--- config.mk ---
export PLATFORM = ihp-sg13g2
export DESIGN_NAME = md_issue_ctrl
export DESIGN_NICKNAME = d
export VERILOG_FILES = /design/src/rtl/md_issue_ctrl.sv
export SDC_FILE = /design/constraint.sdc
export NUM_CORES = 1
export LEC_CHECK = 0
export BUFFER_PORTS_ARGS = -buffer_cell sg13g2_buf_2
export CAP_MARGIN = 20
export CORE_AREA = 20 20 83 86
export CTS_BUF_LIST = sg13g2_buf_8
export CTS_CLUSTER_DIAMETER = 200
export DETAILED_ROUTE_END_ITERATION = 8
export DIE_AREA = 0 0 103 106
export GPL_TIMING_DRIVEN = 0
export SLEW_MARGIN = 20
export SYNTH_ARGS = -nofsm -noshare
export SYNTH_HDL_FRONTEND = slang
export SYNTH_SLANG_ARGS = --single-unit
--- constraint.sdc ---
create_clock -name Clk -period 0.93 [get_ports Clk]
set_input_delay 0.093 -clock Clk [delete_from_list [all_inputs] [get_ports Clk]]
set_output_delay 0.093 -clock Clk [all_outputs]
set_load 0.01 [all_outputs]
--- src/rtl/md_issue_ctrl.sv ---
// Issue control for the HI/LO multiply/divide unit: launches operations, tracks their run time and stalls D.
// Optional MD_CHECK_EN adds a sticky protocol checker on md_err.
module md_issue_ctrl #(
   parameter int unsigned MULT_LAT = 5,
   parameter int unsigned DIV_LAT  = 10
) (
   input  logic       Clk,
   input  logic       Reset,
   input  logic       e_valid,
   input  logic       e_md_start,
   input  logic [1:0] e_md_op,
   input  logic [1:0] e_mt,
   input  logic       d_md_use,
   input  logic       exc_in,
   input  logic       md_busy,
   output logic       Start,
   output logic [1:0] opsrc,
   output logic [1:0] wsrc,
   output logic       stall_D,
   output logic       md_state,
   output logic       md_err
);

   localparam int unsigned CNT_W = 4;

   typedef enum logic [0:0] {
      IDLE = 1'b0,
      RUN  = 1'b1
   } state_e;

   state_e             state_q, state_d;
   logic [CNT_W-1:0]   cnt_q, cnt_d;
   logic               run;

   assign run      = (state_q == RUN);
   assign md_state = run;

   // Issue decode; wsrc and Start are mutually exclusive through e_md_start.
   always_comb begin
      Start   = e_valid & e_md_start & ~exc_in & Reset;
      opsrc   = Start ? e_md_op : 2'b00;
      wsrc    = (e_valid & ~exc_in & ~e_md_start & Reset) ? e_mt : 2'b00;
      stall_D = d_md_use & (Start | run);
   end

   always_comb begin
      state_d = state_q;
      cnt_d   = cnt_q;
      case (state_q)
         IDLE: begin
            if (Start) begin
               state_d = RUN;
               cnt_d   = e_md_op[1] ? CNT_W'(DIV_LAT) : CNT_W'(MULT_LAT);
            end
         end
         RUN: begin
            // A Start seen here is a protocol violation and does not reload the count.
            if (exc_in || (cnt_q == CNT_W'(1))) begin
               state_d = IDLE;
               cnt_d   = '0;
            end else begin
               cnt_d   = cnt_q - CNT_W'(1);
            end
         end
         default: begin
            state_d = IDLE;
            cnt_d   = '0;
         end
      endcase
   end

   always_ff @(posedge Clk or negedge Reset) begin
      if (!Reset) begin
         state_q <= IDLE;
         cnt_q   <= '0;
      end else begin
         state_q <= state_d;
         cnt_q   <= cnt_d;
      end
   end

`ifdef MD_CHECK_EN
   logic md_err_q, md_err_d;

   // Flags a busy/state disagreement with the MD unit or a launch into a running unit.
   always_comb begin
      md_err_d = md_err_q | (md_busy != run) | (Start & run);
   end

   always_ff @(posedge Clk or negedge Reset) begin
      if (!Reset) begin
         md_err_q <= 1'b0;
      end else begin
         md_err_q <= md_err_d;
      end
   end

   assign md_err = md_err_q;
`else
   logic unused_md_busy;

   assign unused_md_busy = md_busy;
   assign md_err         = 1'b0;
`endif

endmodule

Word-level counts from Yosys, hierarchy flattened
Index checks and enable logic that the tools add are counted.
{"block": "word_totals", "regBits": 5, "latch_bits": 0, "ramBits": 0, "mem_bits_ro": 0, "out_inout_bits": 8, "wordCells": 26, "mem_count": 0}
{"block": "classes", "addsub": 1, "multipliers": 0, "div": 0, "order_cmp": 0, "eq_ne": 2, "shift": 0, "n_mux": 9, "bitwise_logic": 11, "reduce_logical": 1}
{"operator": "4-bit two-way mux", "n": 3}
{"operator": "4-bit one-hot mux with 2 select lines", "n": 1}
{"operator": "1-bit AND", "n": 7}
{"operator": "4-bit by 1-bit == test with 1-bit output (second input constant)", "n": 1}
{"operator": "2-bit two-way mux", "n": 2}
{"operator": "4-bit by 1-bit subtractor with 4-bit output (second input constant)", "n": 1}
{"operator": "1-bit NOT", "n": 3}
{"operator": "1-bit two-way mux", "n": 2}
{"operator": "2-bit inequality test (second input constant)", "n": 1}
{"operator": "1-bit one-hot mux with 2 select lines", "n": 1}
{"operator": "1-bit logical OR", "n": 1}
{"operator": "1-bit bitwise OR", "n": 1}

Longest topological paths before layout
Gate-level depths: netlist of the first run.
{"block": "depth", "depth_word": 5, "mapped_depth": 4, "ltp_nobuf": 3}

Worst setup path after synthesis of the first run
Ideal clock, no wire load.
{"block": "synth_path", "path_kind": "reg2reg", "from": "reg state_q, in the netlist md_state", "to": "reg cnt_q[0]", "t_arrival_ns": 0.567, "path_slack_ns": 0.244, "path_stages_with_launch": 5, "path_buffers": 1, "period_less_slack_ns": 0.686, "cell_sequence": "dfrbpq_1 -> buf_2 -> inv_1 -> or3_2 -> nand3_1"}
{"block": "synth_via", "elab_chain_len": 2, "elab_cells_between_ends": 3, "classes_between": "1 x eq/ne; 1 x mux; 1 x bitwise"}
{"item": "start, declared", "line": "31", "source": "state_e state_q, state_d;"}
{"item": "start signal, assigned", "line": "77", "source": "state_q <= state_d;"}
{"item": "1-bit NOT"}
{"item": "4-bit one-hot mux with 2 select lines or 2-bit inequality test (tied branches)"}
{"item": "end signal, assigned", "line": "78", "source": "cnt_q <= cnt_d;"}
{"item": "end, declared", "line": "32", "source": "logic [CNT_W-1:0] cnt_q, cnt_d;"}
Parallel ways exist; a longest one is shown, timed or not.
A chain may end at the register's enable or synchronous reset.

Worst setup path in the final report of the first run
{"block": "layout_path", "from": "in Reset", "to": "out opsrc[1]"}
{"block": "layout_via", "elab_chain_len": 2}
{"item": "start, declared", "line": "8", "source": "input logic Reset,"}
{"item": "1-bit AND", "line": "40", "source": "Start = e_valid & e_md_start & ~exc_in & Reset;"}
{"item": "2-bit two-way mux", "line": "41", "source": "opsrc = Start ? e_md_op : 2'b00;"}
{"item": "end, declared", "line": "17", "source": "output logic [1:0] opsrc,"}
Every way passes these cells.

==> metrics.md, run 1 <==
| Metric | Value |
|---|---|
| Row count | `16` |
| Number of distinct library cells after synthesis | `23` |
| Data arrival time of the critical path | `0.71 ns` |
| Starting density of the core | `about 18%` |
| Vert. Die Dim | `about 110 um` |
| Core area | `between 0.003 and 0.004 mm2` |
| Post-synthesis compound-gate area fraction | `11.1%` |
| Total leakage power | `181 nW` |
| Beginning of the critical path | `Reset` |
| Count of antenna-violating nets left after detailed routing | `0` |
| Hold buffers post-CTS | `0` |
| Net switching power | `between 200 and 250 uW` |
| Worst Path Class, Setup | `in2out` |
| Cell Area, Synth | `688 um2` |
| Number of global-route vias before repair | `433` |
| Placer Congestion | `roughly 0.54` |
| Total number of H-tree levels | `1` |
| Iteration-0 DRC Markers | `43` |
| Final setup skew | `around 0.001 ns` |
| Post-synthesis share of cell area spent on xor and xnor gates | `roughly 2.1%` |
| Initial antenna violation count | `0` |
| TritonCTS clock tree | `done` |
| Dominant cells by area after synthesis | `sg13g2_dfrbpq_1 36%, sg13g2_nor2b_1 11%, sg13g2_and2_1 6.6%` |
| Tap cells | `0` |
| Ratio of total power to cell area | `~1000 mW/mm2` |
| Global-route wire length before repair | `approximately 2800 um` |
| Clock Latency Late Sink | `~0.12 ns` |
| Number of I/O port buffers | `16` |
| Clock root cell | `sg13g2_buf_8` |
| Setup crit end kind | `output port` |
| Sequential fraction of design power | `between 40% and 50%` |
| Fmax achieved | `1.25 GHz` |
| Clock-pin slew of the registers on the worst-case setup and hold paths | `about 0.02 ns` |
| Total Neg Setup Slack | `0 ns` |
| Synthesis-to-layout area growth | `33.5%` |
| Count of mapped cells out of synthesis | `50` |
| Cell type with the largest total area after synthesis | `sg13g2_dfrbpq_1` |
| Final HPWL from detailed placement | `1390 um` |
| Post-Synthesis Net Count | `61` |
| Number of gates resized after cts | `0` |
| Post-synthesis register bit count | `5` |
| Routed WL per cell | `approximately 24 um` |
| Critical Path RT | `~0.84 ns` |
| Fraction of the core area covered by cells at the end of the flow | `24.3%` |
| Outcome | `finished, final reports clean` |
| Vias/cell | `roughly 5.7` |
| Most frequently used flop master after synthesis | `sg13g2_dfrbpq_1` |
| Fraction of post-synthesis cell area in the top cell type by area | `a little over a third` |
| Largest family of logic cells by synthesized area | `simple AND/OR/NAND/NOR gates` |
| Worst-case vdd ir drop | `roughly 6.3 mV` |
| Most repeated cell in the gate-level netlist after synthesis | `sg13g2_nor2b_1` |
| Layout cell share with drive strength beyond 1 | `33.8%` |
| Clock sink count | `5` |
| Sort of element at the start of the critical path | `input port` |
| Setup repair after global routing missed its margin | `false` |
| Total setup violations reported at the end of the flow | `0` |
| Antenna diode count | `0` |
| Die Area | `0.0109 mm2` |
| Transition at the pin with the smallest max-transition slack | `between 0.1 and 0.15 ns` |
| Clock buffer depth | `2` |
| Shortest clock period the worst path allows after layout | `between 0.7 and 0.8 ns` |
| Count of max-cap constraint violations | `0` |
| Residual overflow from global routing | `0` |
| Vias after detailed routing | `around 400` |
| Synth warn | `1` |
| Clock buffers created by TritonCTS | `3` |
| Horizontal die dimension | `103 um` |
| Path category of the worst min-delay check | `in2async` |
| Max-slew headroom | `94.2%` |
| Maximum fanout along the worst path | `7` |
| Cell-internal power | `between 700 and 800 uW` |
| Startpoint of the worst register-to-register path | `md_state` |
| Number of nets in the final layout | `83` |
| Number of DRC violations after detailed routing | `0` |
| Number of max-fanout violations in the final report | `0` |
| Sequential-to-total area share from yosys stat | `between 30 and 40%` |
| Total I/O pin count | `19` |
| Part of the total power dissipated in the clock network | `around 34%` |
| Number of optimization iterations in the first detailed-route pass | `4` |
| Final number of max-transition violations | `0` |
| Total count of hold-check failures in the final report | `0` |
| Post-Syn Area per Cell | `13.8 um2` |
| Final period utilization | `between 80 and 90%` |
| Switching part of the total | `between 20% and 30%` |
| Post-synthesis simple-gate area fraction | `between 40% and 50%` |
| Post-synthesis mux area share | `~2.6%` |
| Total detailed-routing wirelength | `about 1700 um` |
| Combinational fraction of design power | `19.8%` |
| Top post-synthesis cells by count | `8 x sg13g2_nor2b_1, 5 x sg13g2_and2_1, 5 x sg13g2_dfrbpq_1, 5 x sg13g2_o21ai_1, 4 x sg13g2_nand3_1` |
| Largest net degree at the start of global routing | `9` |
| Aggregate global-route resource usage | `around 2.4%` |
| Post-CTS repair timing setup buffer count | `0` |
layout make-up:
class,count,area [um2]
Buffer,3,30.8
Sequential cell,5,245
Inverter,2,10.9
Clock inverter,1,5.44
Tie cell,1,7.26
Fill cell,281,2860
Clock buffer,3,70.8
Timing Repair Buffer,17,154
Multi-Input combinational cell,39,394
path summary, 6_finish.rpt:
kind | endpoint | slack (ns) | cells after the start
setup / recovery | opsrc[1] | 0.13 | 6
hold / removal | cnt_q[2] | 0.21 | 1
setup reg to reg | cnt_q[3] | 0.14 | 5
hold reg to reg | cnt_q[3] | 0.37 | 2
max in group asynchronous | md_state | 0.70 | 1
min in group Clk | cnt_q[1] | 0.21 | 3
kinds of logic after synthesis:
| group | count (synthesis) |
|---|---|
| AOI/OAI and AO/OA | 8 |
| xor gates and xnor gates | 1 |
| buffers and inverters | 5 |
| DFF | 5 |
| muxes | 1 |
| other | 1 |
| and+or+nand+nor | 29 |
power groups by stage:
stage                     Sequential [mW]  Clock (mW)  Combinational (mW)
after CTS                           0.429       0.321               0.183
after global routing                0.436       0.330               0.210
after detailed placement            0.430           0               0.181
after global placement              0.424           0               0.171
after floorplan                     0.415           0               0.136
final                               0.429       0.315               0.184
sequential cells by signal (all words and copies together) (netlist names):
name      flops
cnt_q         4
md_state      1
per-stage QoR:
step	cell area (um2)	setup slack [ns]	total power, mW	std cells	hold slack [ns]
after floorplan	688	0.244	0.551	50	0.190
after global placement	833	0.125	0.596	66	0.331
after detailed placement	840	0.0897	0.611	67	0.335
after CTS	916	0.0771	0.933	71	0.210
after global routing	918	0.0459	0.976	71	0.213
final	918	0.131	0.928	71	0.207
worst max-delay path: stages:
cell	delay [ns]
sg13g2_buf_2	0.11
sg13g2_nand3b_1	0.11
sg13g2_buf_4	0.11
sg13g2_nor2_2	0.09
sg13g2_and2_1	0.11
sg13g2_buf_2	0.08
cells in the final DEF (no fill, tap or decap), drive strengths merged, types with 2 or more instances in the layout:
cell,Yosys,routed
or3,3,3
nor2,3,3
nor2b,8,8
buf,3,23
inv,2,3
and2,5,5
nand3,4,4
dfrbpq,5,5
o21ai,5,5
a21oi,2,2
nand4,2,2
layer usage:
metal	track usage [%]	wire length, um	share of wire (%)	vias up
Metal1	-	-	-	216
Metal2	5.06	741	44	182
Metal3	4.58	896	54	6
Metal4	0	35	2.1	0
Metal5	0	0	0	-
(Power assumes the default switching activity.)
==> run 2, diff against run 1 <==
Settings changed: MAX_ROUTING_LAYER set to Metal4, TNS_END_PERCENT set to 30.
==> run 2 against run 1 <==
Effect of this change:
- design area stayed put
- utilization stayed put
- global-route usage is 0.97 points higher
- final cell count stayed put
- non-clock buffer count stayed put
==> metrics.md, run 2 (same netlist as run 1, synthesis figures left out) <==
| Metric | Value |
|---|---|
| Outcome | `finished, final reports clean` |
| Fmax achieved | `around 1.3 GHz` |
| Number of max-fanout violations in the final report | `0` |
| Vias/cell | `~5.7` |
| Post-CTS repair timing setup buffer count | `0` |
| Count of max-cap constraint violations | `0` |
| Clock-pin slew of the registers on the worst-case setup and hold paths | `approximately 0.020 ns` |
| Tap cells | `0` |
| TritonCTS clock tree | `done` |
| Synthesis-to-layout area growth | `33.5%` |
| Startpoint of the worst register-to-register path | `md_state` |
| Largest net degree at the start of global routing | `9` |
| Total count of hold-check failures in the final report | `0` |
| Area post-placement | `around 840 um2` |
| Die Area | `around 0.011 mm2` |
| Clock buffers created by TritonCTS | `3` |
| Starting density of the core | `a little under a fifth` |
| Residual overflow from global routing | `0` |
| Horizontal die dimension | `slightly above 100 um` |
| Number of I/O port buffers | `16` |
| Final setup skew | `0.00114 ns` |
| Transition at the pin with the smallest max-transition slack | `0.157 ns` |
| Critical Path RT | `about 0.84 ns` |
| Setup crit end kind | `output port` |
| Worst Path Class, Setup | `in2out` |
| Total I/O pin count | `19` |
| Vert. Die Dim | `approximately 110 um` |
| Number of nets in the final layout | `83` |
| Number of cells traversed by the worst register-to-register path | `5` |
| Row count | `16` |
| Final HPWL from detailed placement | `1390 um` |
| Beginning of the critical path | `Reset` |
| Iteration-0 DRC Markers | `54` |
| Number of DRC violations after detailed routing | `0` |
| Hold buffers post-CTS | `0` |
| Maximum fanout along the worst path | `7` |
| Clock Latency Late Sink | `between 0.1 and 0.15 ns` |
| Most common library cell in the layout ignoring fill and taps | `sg13g2_buf_2` |
| Setup repair after global routing missed its margin | `false` |
| Initial antenna violation count | `0` |
| Max-slew headroom | `93.7%` |
| Final period utilization | `a little under nine tenths` |
| Clock sink count | `5` |
| Aggregate global-route resource usage | `between 3 and 4%` |
| Max reg flops | `4` |
| Total leakage power | `between 150 and 200 nW` |
| Ratio of total power to cell area | `1010 mW/mm2` |
| Top register by number of flip-flops | `cnt_q` |
| Global-route wire length before repair | `~2800 um` |
| Total setup violations reported at the end of the flow | `0` |
| Core area | `~0.0038 mm2` |
| Final number of max-transition violations | `0` |
| Number of global-route vias before repair | `~430` |
| Most frequent cells in the layout | `18 x sg13g2_buf_2, 8 x sg13g2_nor2b_1, 5 x sg13g2_and2_1, 5 x sg13g2_o21ai_1, 5 x sg13g2_dfrbpq_1` |
| Count of antenna-violating nets left after detailed routing | `0` |
| Antenna diode count | `0` |
| Worst-case vdd ir drop | `around 6.3 mV` |
| Data arrival time of the critical path | `around 0.70 ns` |
| Layout Cell Area excl Fill | `roughly 920 um2` |
| Clock root cell | `sg13g2_buf_8` |
| Placer Congestion | `between 0.6 and 0.7` |
| Total detailed-routing wirelength | `between 1500 and 2000 um` |
| Number of optimization iterations in the first detailed-route pass | `4` |
| Routed WL per cell | `approximately 24 um` |
| Clock buffer depth | `2` |
| Sort of element at the start of the critical path | `input port` |
| Layout cell share with drive strength beyond 1 | `between 30% and 40%` |
| Shortest clock period the worst path allows after layout | `approximately 0.8 ns` |
| Total Neg Setup Slack | `0 ns` |
| Vias after detailed routing | `404` |
| Path category of the worst min-delay check | `in2async` |
| Total number of H-tree levels | `1` |
==> run 2: cell counts in the layout (fill, tap and decap cells not counted) <==
No cell type changed its count.
==> run 2: final cells by class <==
class / count / area, um2
fill: 281 / 2860
multi-input combinational: 39 / 394
sequential: 5 / 245
timing repair buffer: 17 / 154
clock buffer: 3 / 70.8
buffer: 3 / 30.8
inverter: 2 / 10.9
tie: 1 / 7.26
clock inverter: 1 / 5.44
==> run 2: final timing paths <==
check                           end  slack, ns
min in group Clk           cnt_q[1]       0.22
max in group asynchronous  md_state       0.70
setup / recovery           opsrc[1]       0.13
setup reg to reg           cnt_q[3]       0.13
hold / removal             cnt_q[2]       0.21
hold reg to reg            cnt_q[3]       0.37
==> run 2: routing by layer <==
layer	vias to the layer above	share of wire (%)	global-route usage, %	wire length (um)
Metal5	-	0	-	0
Metal3	6	53	4.58	900
Metal4	0	0.89	0	15
Metal2	182	46	5.06	767
Metal1	216	-	-	-
==> run 2: worst max-delay path, stage by stage <==
cell and delay (ns):
sg13g2_buf_2 0.11, sg13g2_nand3b_1 0.11, sg13g2_buf_4 0.11, sg13g2_nor2_2 0.09, sg13g2_and2_1 0.11, sg13g2_buf_2 0.08
==> run 2: through the flow <==
step           total power, mW  util [%]  hold WS [ns]  setup slack [ns]  std cells
3_5_place_dp             0.611      22.3         0.335            0.0897         67
4_1_cts                  0.933      24.3         0.210            0.0771         71
2_1_floorplan            0.551         -         0.190             0.244         50
5_1_grt                  0.976      24.3         0.213            0.0460         71
6_report                 0.928      24.3         0.209             0.132         71
3_3_place_gp             0.596      22.1         0.331             0.125         66
==> run 2: repair_timing <==
item,CTS,global route
gates resized for setup,0,1
setup endpoints to repair,0,2
hold endpoints to repair,0,0
==> run 2: report_power, final <==
| part | switching, mW | internal [mW] | total, mW |
|---|---|---|---|
| combinational | 0.0806 | 0.103 | 0.184 |
| clock | 0.0748 | 0.239 | 0.314 |
| sequential | 0.0491 | 0.381 | 0.430 |
| total | 0.205 | 0.723 | 0.928 |
==> run 3, diff against run 2 <==
Settings changed: ABC_AREA set to 1, CTS_CLUSTER_DIAMETER 200 to 40.
==> run 3 against run 2 <==
Effect of this change:
- utilization shrank 1.4 points
- count of clock-buffer cells in the layout is the same
- total power shrank 10%
- via count shrank 12%
- synthesized area shrank 6.3%
- largest cell class unchanged
- critical path depth shrank 2
- final cell count grew 2.8%
- non-clock buffer count shrank 3
- sequential share of layout area grew 1.6 points
==> metrics.md, run 3 <==
| Metric | Value |
|---|---|
| Number of inserted filler cells in the final layout | `around 270` |
| Worst R2R End | `cnt_q[3]` |
| Fraction of post-synthesis cell area in the top cell type by area | `38.0%` |
| Area post-placement | `around 790 um2` |
| Antenna diode count | `0` |
| Crit path max-delay cell type | `sg13g2_dfrbpq_1` |
| Vias/cell | `a little under 5` |
| Area occupied by multi-input gates | `between 300 and 400 um2` |
| Data arrival time of the critical path | `0.69 ns` |
| Fmax achieved | `about 1.3 GHz` |
| Largest net degree at the start of global routing | `8` |
| Number of distinct library cells after synthesis | `19` |
| Number of optimization iterations in the first detailed-route pass | `4` |
| Vias after detailed routing | `357` |
| Setup repair after global routing missed its margin | `false` |
| Shortest clock period the worst path allows after layout | `approximately 0.79 ns` |
| Clock sink count | `5` |
| Final HPWL from detailed placement | `~1300 um` |
| Clock-pin slew of the registers on the worst-case setup and hold paths | `approximately 0.02 ns` |
| Number of cells traversed by the worst register-to-register path | `5` |
| Setup crit end kind | `output port` |
| Final period utilization | `~85%` |
| Post-Place Worst Slack | `between 0.09 and 0.1 ns` |
| Total placed cells including tap cells | `69` |
| Post-Syn Area per Cell | `12.2 um2` |
| Post-synthesis register bit count | `5` |
| Post-layout worst setup margin | `about 0.14 ns` |
| Horizontal die dimension | `just over 100 um` |
| Synthesis-to-layout area growth | `34.4%` |
| Core area | `around 0.0038 mm2` |
| Synth warn | `1` |
| FF+latch area | `245 um2` |
| Dominant cells by area after synthesis | `sg13g2_dfrbpq_1 38%, sg13g2_nor2_1 9.0%, sg13g2_inv_1 7.6%` |
| Routed WL per cell | `roughly 20 um` |
| Fraction of the core area covered by cells at the end of the flow | `a little under a quarter` |
| Sort of element at the start of the critical path | `flip-flop` |
| Global routing Metal2 resource utilization | `under 10%` |
| Total count of hold-check failures in the final report | `0` |
| Post-Synthesis Net Count | `64` |
| Global-route wire length before repair | `approximately 2300 um` |
| Layout cell share with drive strength beyond 1 | `~34%` |
| Transition at the pin with the smallest max-transition slack | `0.163 ns` |
| Critical Path RT | `between 0.8 and 0.9 ns` |
| Most frequently used flop master after synthesis | `sg13g2_dfrbpq_1` |
| Max reg flops | `4` |
| Worst-case vdd ir drop | `between 5 and 6 mV` |
| Total number of H-tree levels | `1` |
| Total detailed-routing wirelength | `~1500 um` |
| Count of antenna-violating nets left after detailed routing | `0` |
| Ratio of total power to cell area | `just under 1000 mW/mm2` |
| Final setup skew | `~0.0011 ns` |
| Post-CTS repair timing setup buffer count | `0` |
| Number of gates resized after cts | `0` |
| Most frequent cells in the layout | `16 x sg13g2_buf_2, 10 x sg13g2_inv_1, 8 x sg13g2_nor2_1, 6 x sg13g2_nand2_1` |
| Number of global-route vias before repair | `approximately 400` |
| Cell Area, Synth | `between 600 and 700 um2` |
| Count of non-filler cells in the finished layout | `73` |
| Clock buffer depth | `2` |
| Minimum setup slack among reg-to-reg paths | `about 0.15 ns` |
| Total Neg Setup Slack | `0 ns` |
| Residual overflow from global routing | `0` |
| Starting density of the core | `approximately 17%` |
| Placer Congestion | `approximately 0.74` |
| Number of nets in the final layout | `85` |
| Most common library cell in the layout ignoring fill and taps | `sg13g2_buf_2` |
| Most crowded layer after global routing | `Metal2` |
| Layout Cell Area excl Fill | `~870 um2` |
| Total I/O pin count | `19` |
| Total setup violations reported at the end of the flow | `0` |
| Number of max-fanout violations in the final report | `0` |
| Top post-synthesis cells by count | `9 x sg13g2_inv_1, 8 x sg13g2_nor2_1, 6 x sg13g2_nand2_1, 5 x sg13g2_a21oi_1, 5 x sg13g2_dfrbpq_1` |
| Top register by number of flip-flops | `cnt_q` |
| Most repeated cell in the gate-level netlist after synthesis | `sg13g2_inv_1` |
| Sequential-to-total area share from yosys stat | `38.0%` |
| Clock buffers created by TritonCTS | `3` |
| Count of mapped cells out of synthesis | `between 50 and 60` |
| Hold buffers post-CTS | `0` |
| Row count | `16` |
| Iteration-0 DRC Markers | `15` |
| Max-slew headroom | `93.5%` |
| Path category of the worst min-delay check | `in2async` |
| Clock root cell | `sg13g2_buf_8` |
| Vert. Die Dim | `around 110 um` |
| Cell type with the largest total area after synthesis | `sg13g2_dfrbpq_1` |
| Clock Latency Late Sink | `roughly 0.12 ns` |
| Number of DRC violations after detailed routing | `0` |
| TritonCTS clock tree | `done` |
| Outcome | `finished, final reports clean` |
| Number of I/O port buffers | `16` |
| Worst Path Class, Setup | `reg2out` |
| Count of max-cap constraint violations | `0` |
| Metal4 capacity usage during global routing | `0%` |
| Crit path cell chain | `inv_1, nor2b_2, nor2b_1, buf_2` |
| Aggregate global-route resource usage | `2.88%` |
| Maximum fanout along the worst path | `4` |
| Tap cells | `0` |
| Metal3 GRT Util | `3.95%` |
| Die Area | `roughly 0.011 mm2` |
| CP max stage delay | `~0.19 ns` |
| Total leakage power | `186 nW` |
| Initial antenna violation count | `0` |
| Startpoint of the worst register-to-register path | `cnt_q[0]` |
| Final number of max-transition violations | `0` |
[run 3: cell count changes after synthesis, sizes merged, moves of 3 or more]
cell / delta
o21ai: -4
inv: +9
and2: -5
or3: -3
nor3: +3
nor2: +5
a21oi: +3
nor2b: -4
nand2: +6
[run 3: per-layer routing]
metal / wire, um / share of wire [%] / vias up
Metal5: 0 / 0 / -
Metal2: 681 / 47 / 152
Metal1: - / - / 205
Metal4: 0 / 0 / 0
Metal3: 776 / 53 / 0
[run 3: cell type report]
| class | count | share of cell area (%) |
|---|---|---|
| buffer | 1 | 0.839 |
| tie | 1 | 0.839 |
| timing repair buffer | 16 | 16.8 |
| sequential | 5 | 28.3 |
| multi-input combinational | 35 | 36.7 |
| clock inverter | 1 | 0.629 |
| clock buffer | 3 | 8.18 |
| inverter | 11 | 7.76 |
[run 3: metrics by stage]
step / hold slack [ns] / power, mW
after floorplan: 0.190 / 0.476
final: 0.213 / 0.835
after global routing: 0.219 / 0.876
after detailed placement: 0.312 / 0.523
after global placement: 0.304 / 0.513
after CTS: 0.215 / 0.841
[run 3: logic make-up after synthesis]
family / synth area share (%)
simple gates: 36.6
other cells: 1.13
xor+xnor: 2.25
compound gates: 10.4
buf+inv: 11.5
flops: 38.0
[run 3: power breakdown]
part	switching, mW	internal [mW]	total, mW
Clock	0.0750	0.239	0.315
Combinational	0.0738	0.0617	0.136
Sequential	0.0277	0.358	0.385
Total	0.177	0.659	0.835
[run 3: worst max path at each step]
stage | startpoint | endpoint | slack, ns | depth (start not counted)
5_1_grt | Reset | stall_D | 0.08 | 6
6_report | md_state | stall_D | 0.14 | 4
4_1_cts | md_state | stall_D | 0.13 | 4
3_3_place_gp | Reset | cnt_q[3] | 0.14 | 6
2_1_floorplan | md_state | cnt_q[1] | 0.27 | 5
3_5_place_dp | Reset | cnt_q[3] | 0.09 | 6
[run 3: worst max-delay path: cells and delay by family (launching register included)]
| family | cells | cell delay, ns |
|---|---|---|
| buffers and inverters | 2 | 0.17 |
| DFF | 1 | 0.19 |
| and+or+nand+nor | 2 | 0.22 |
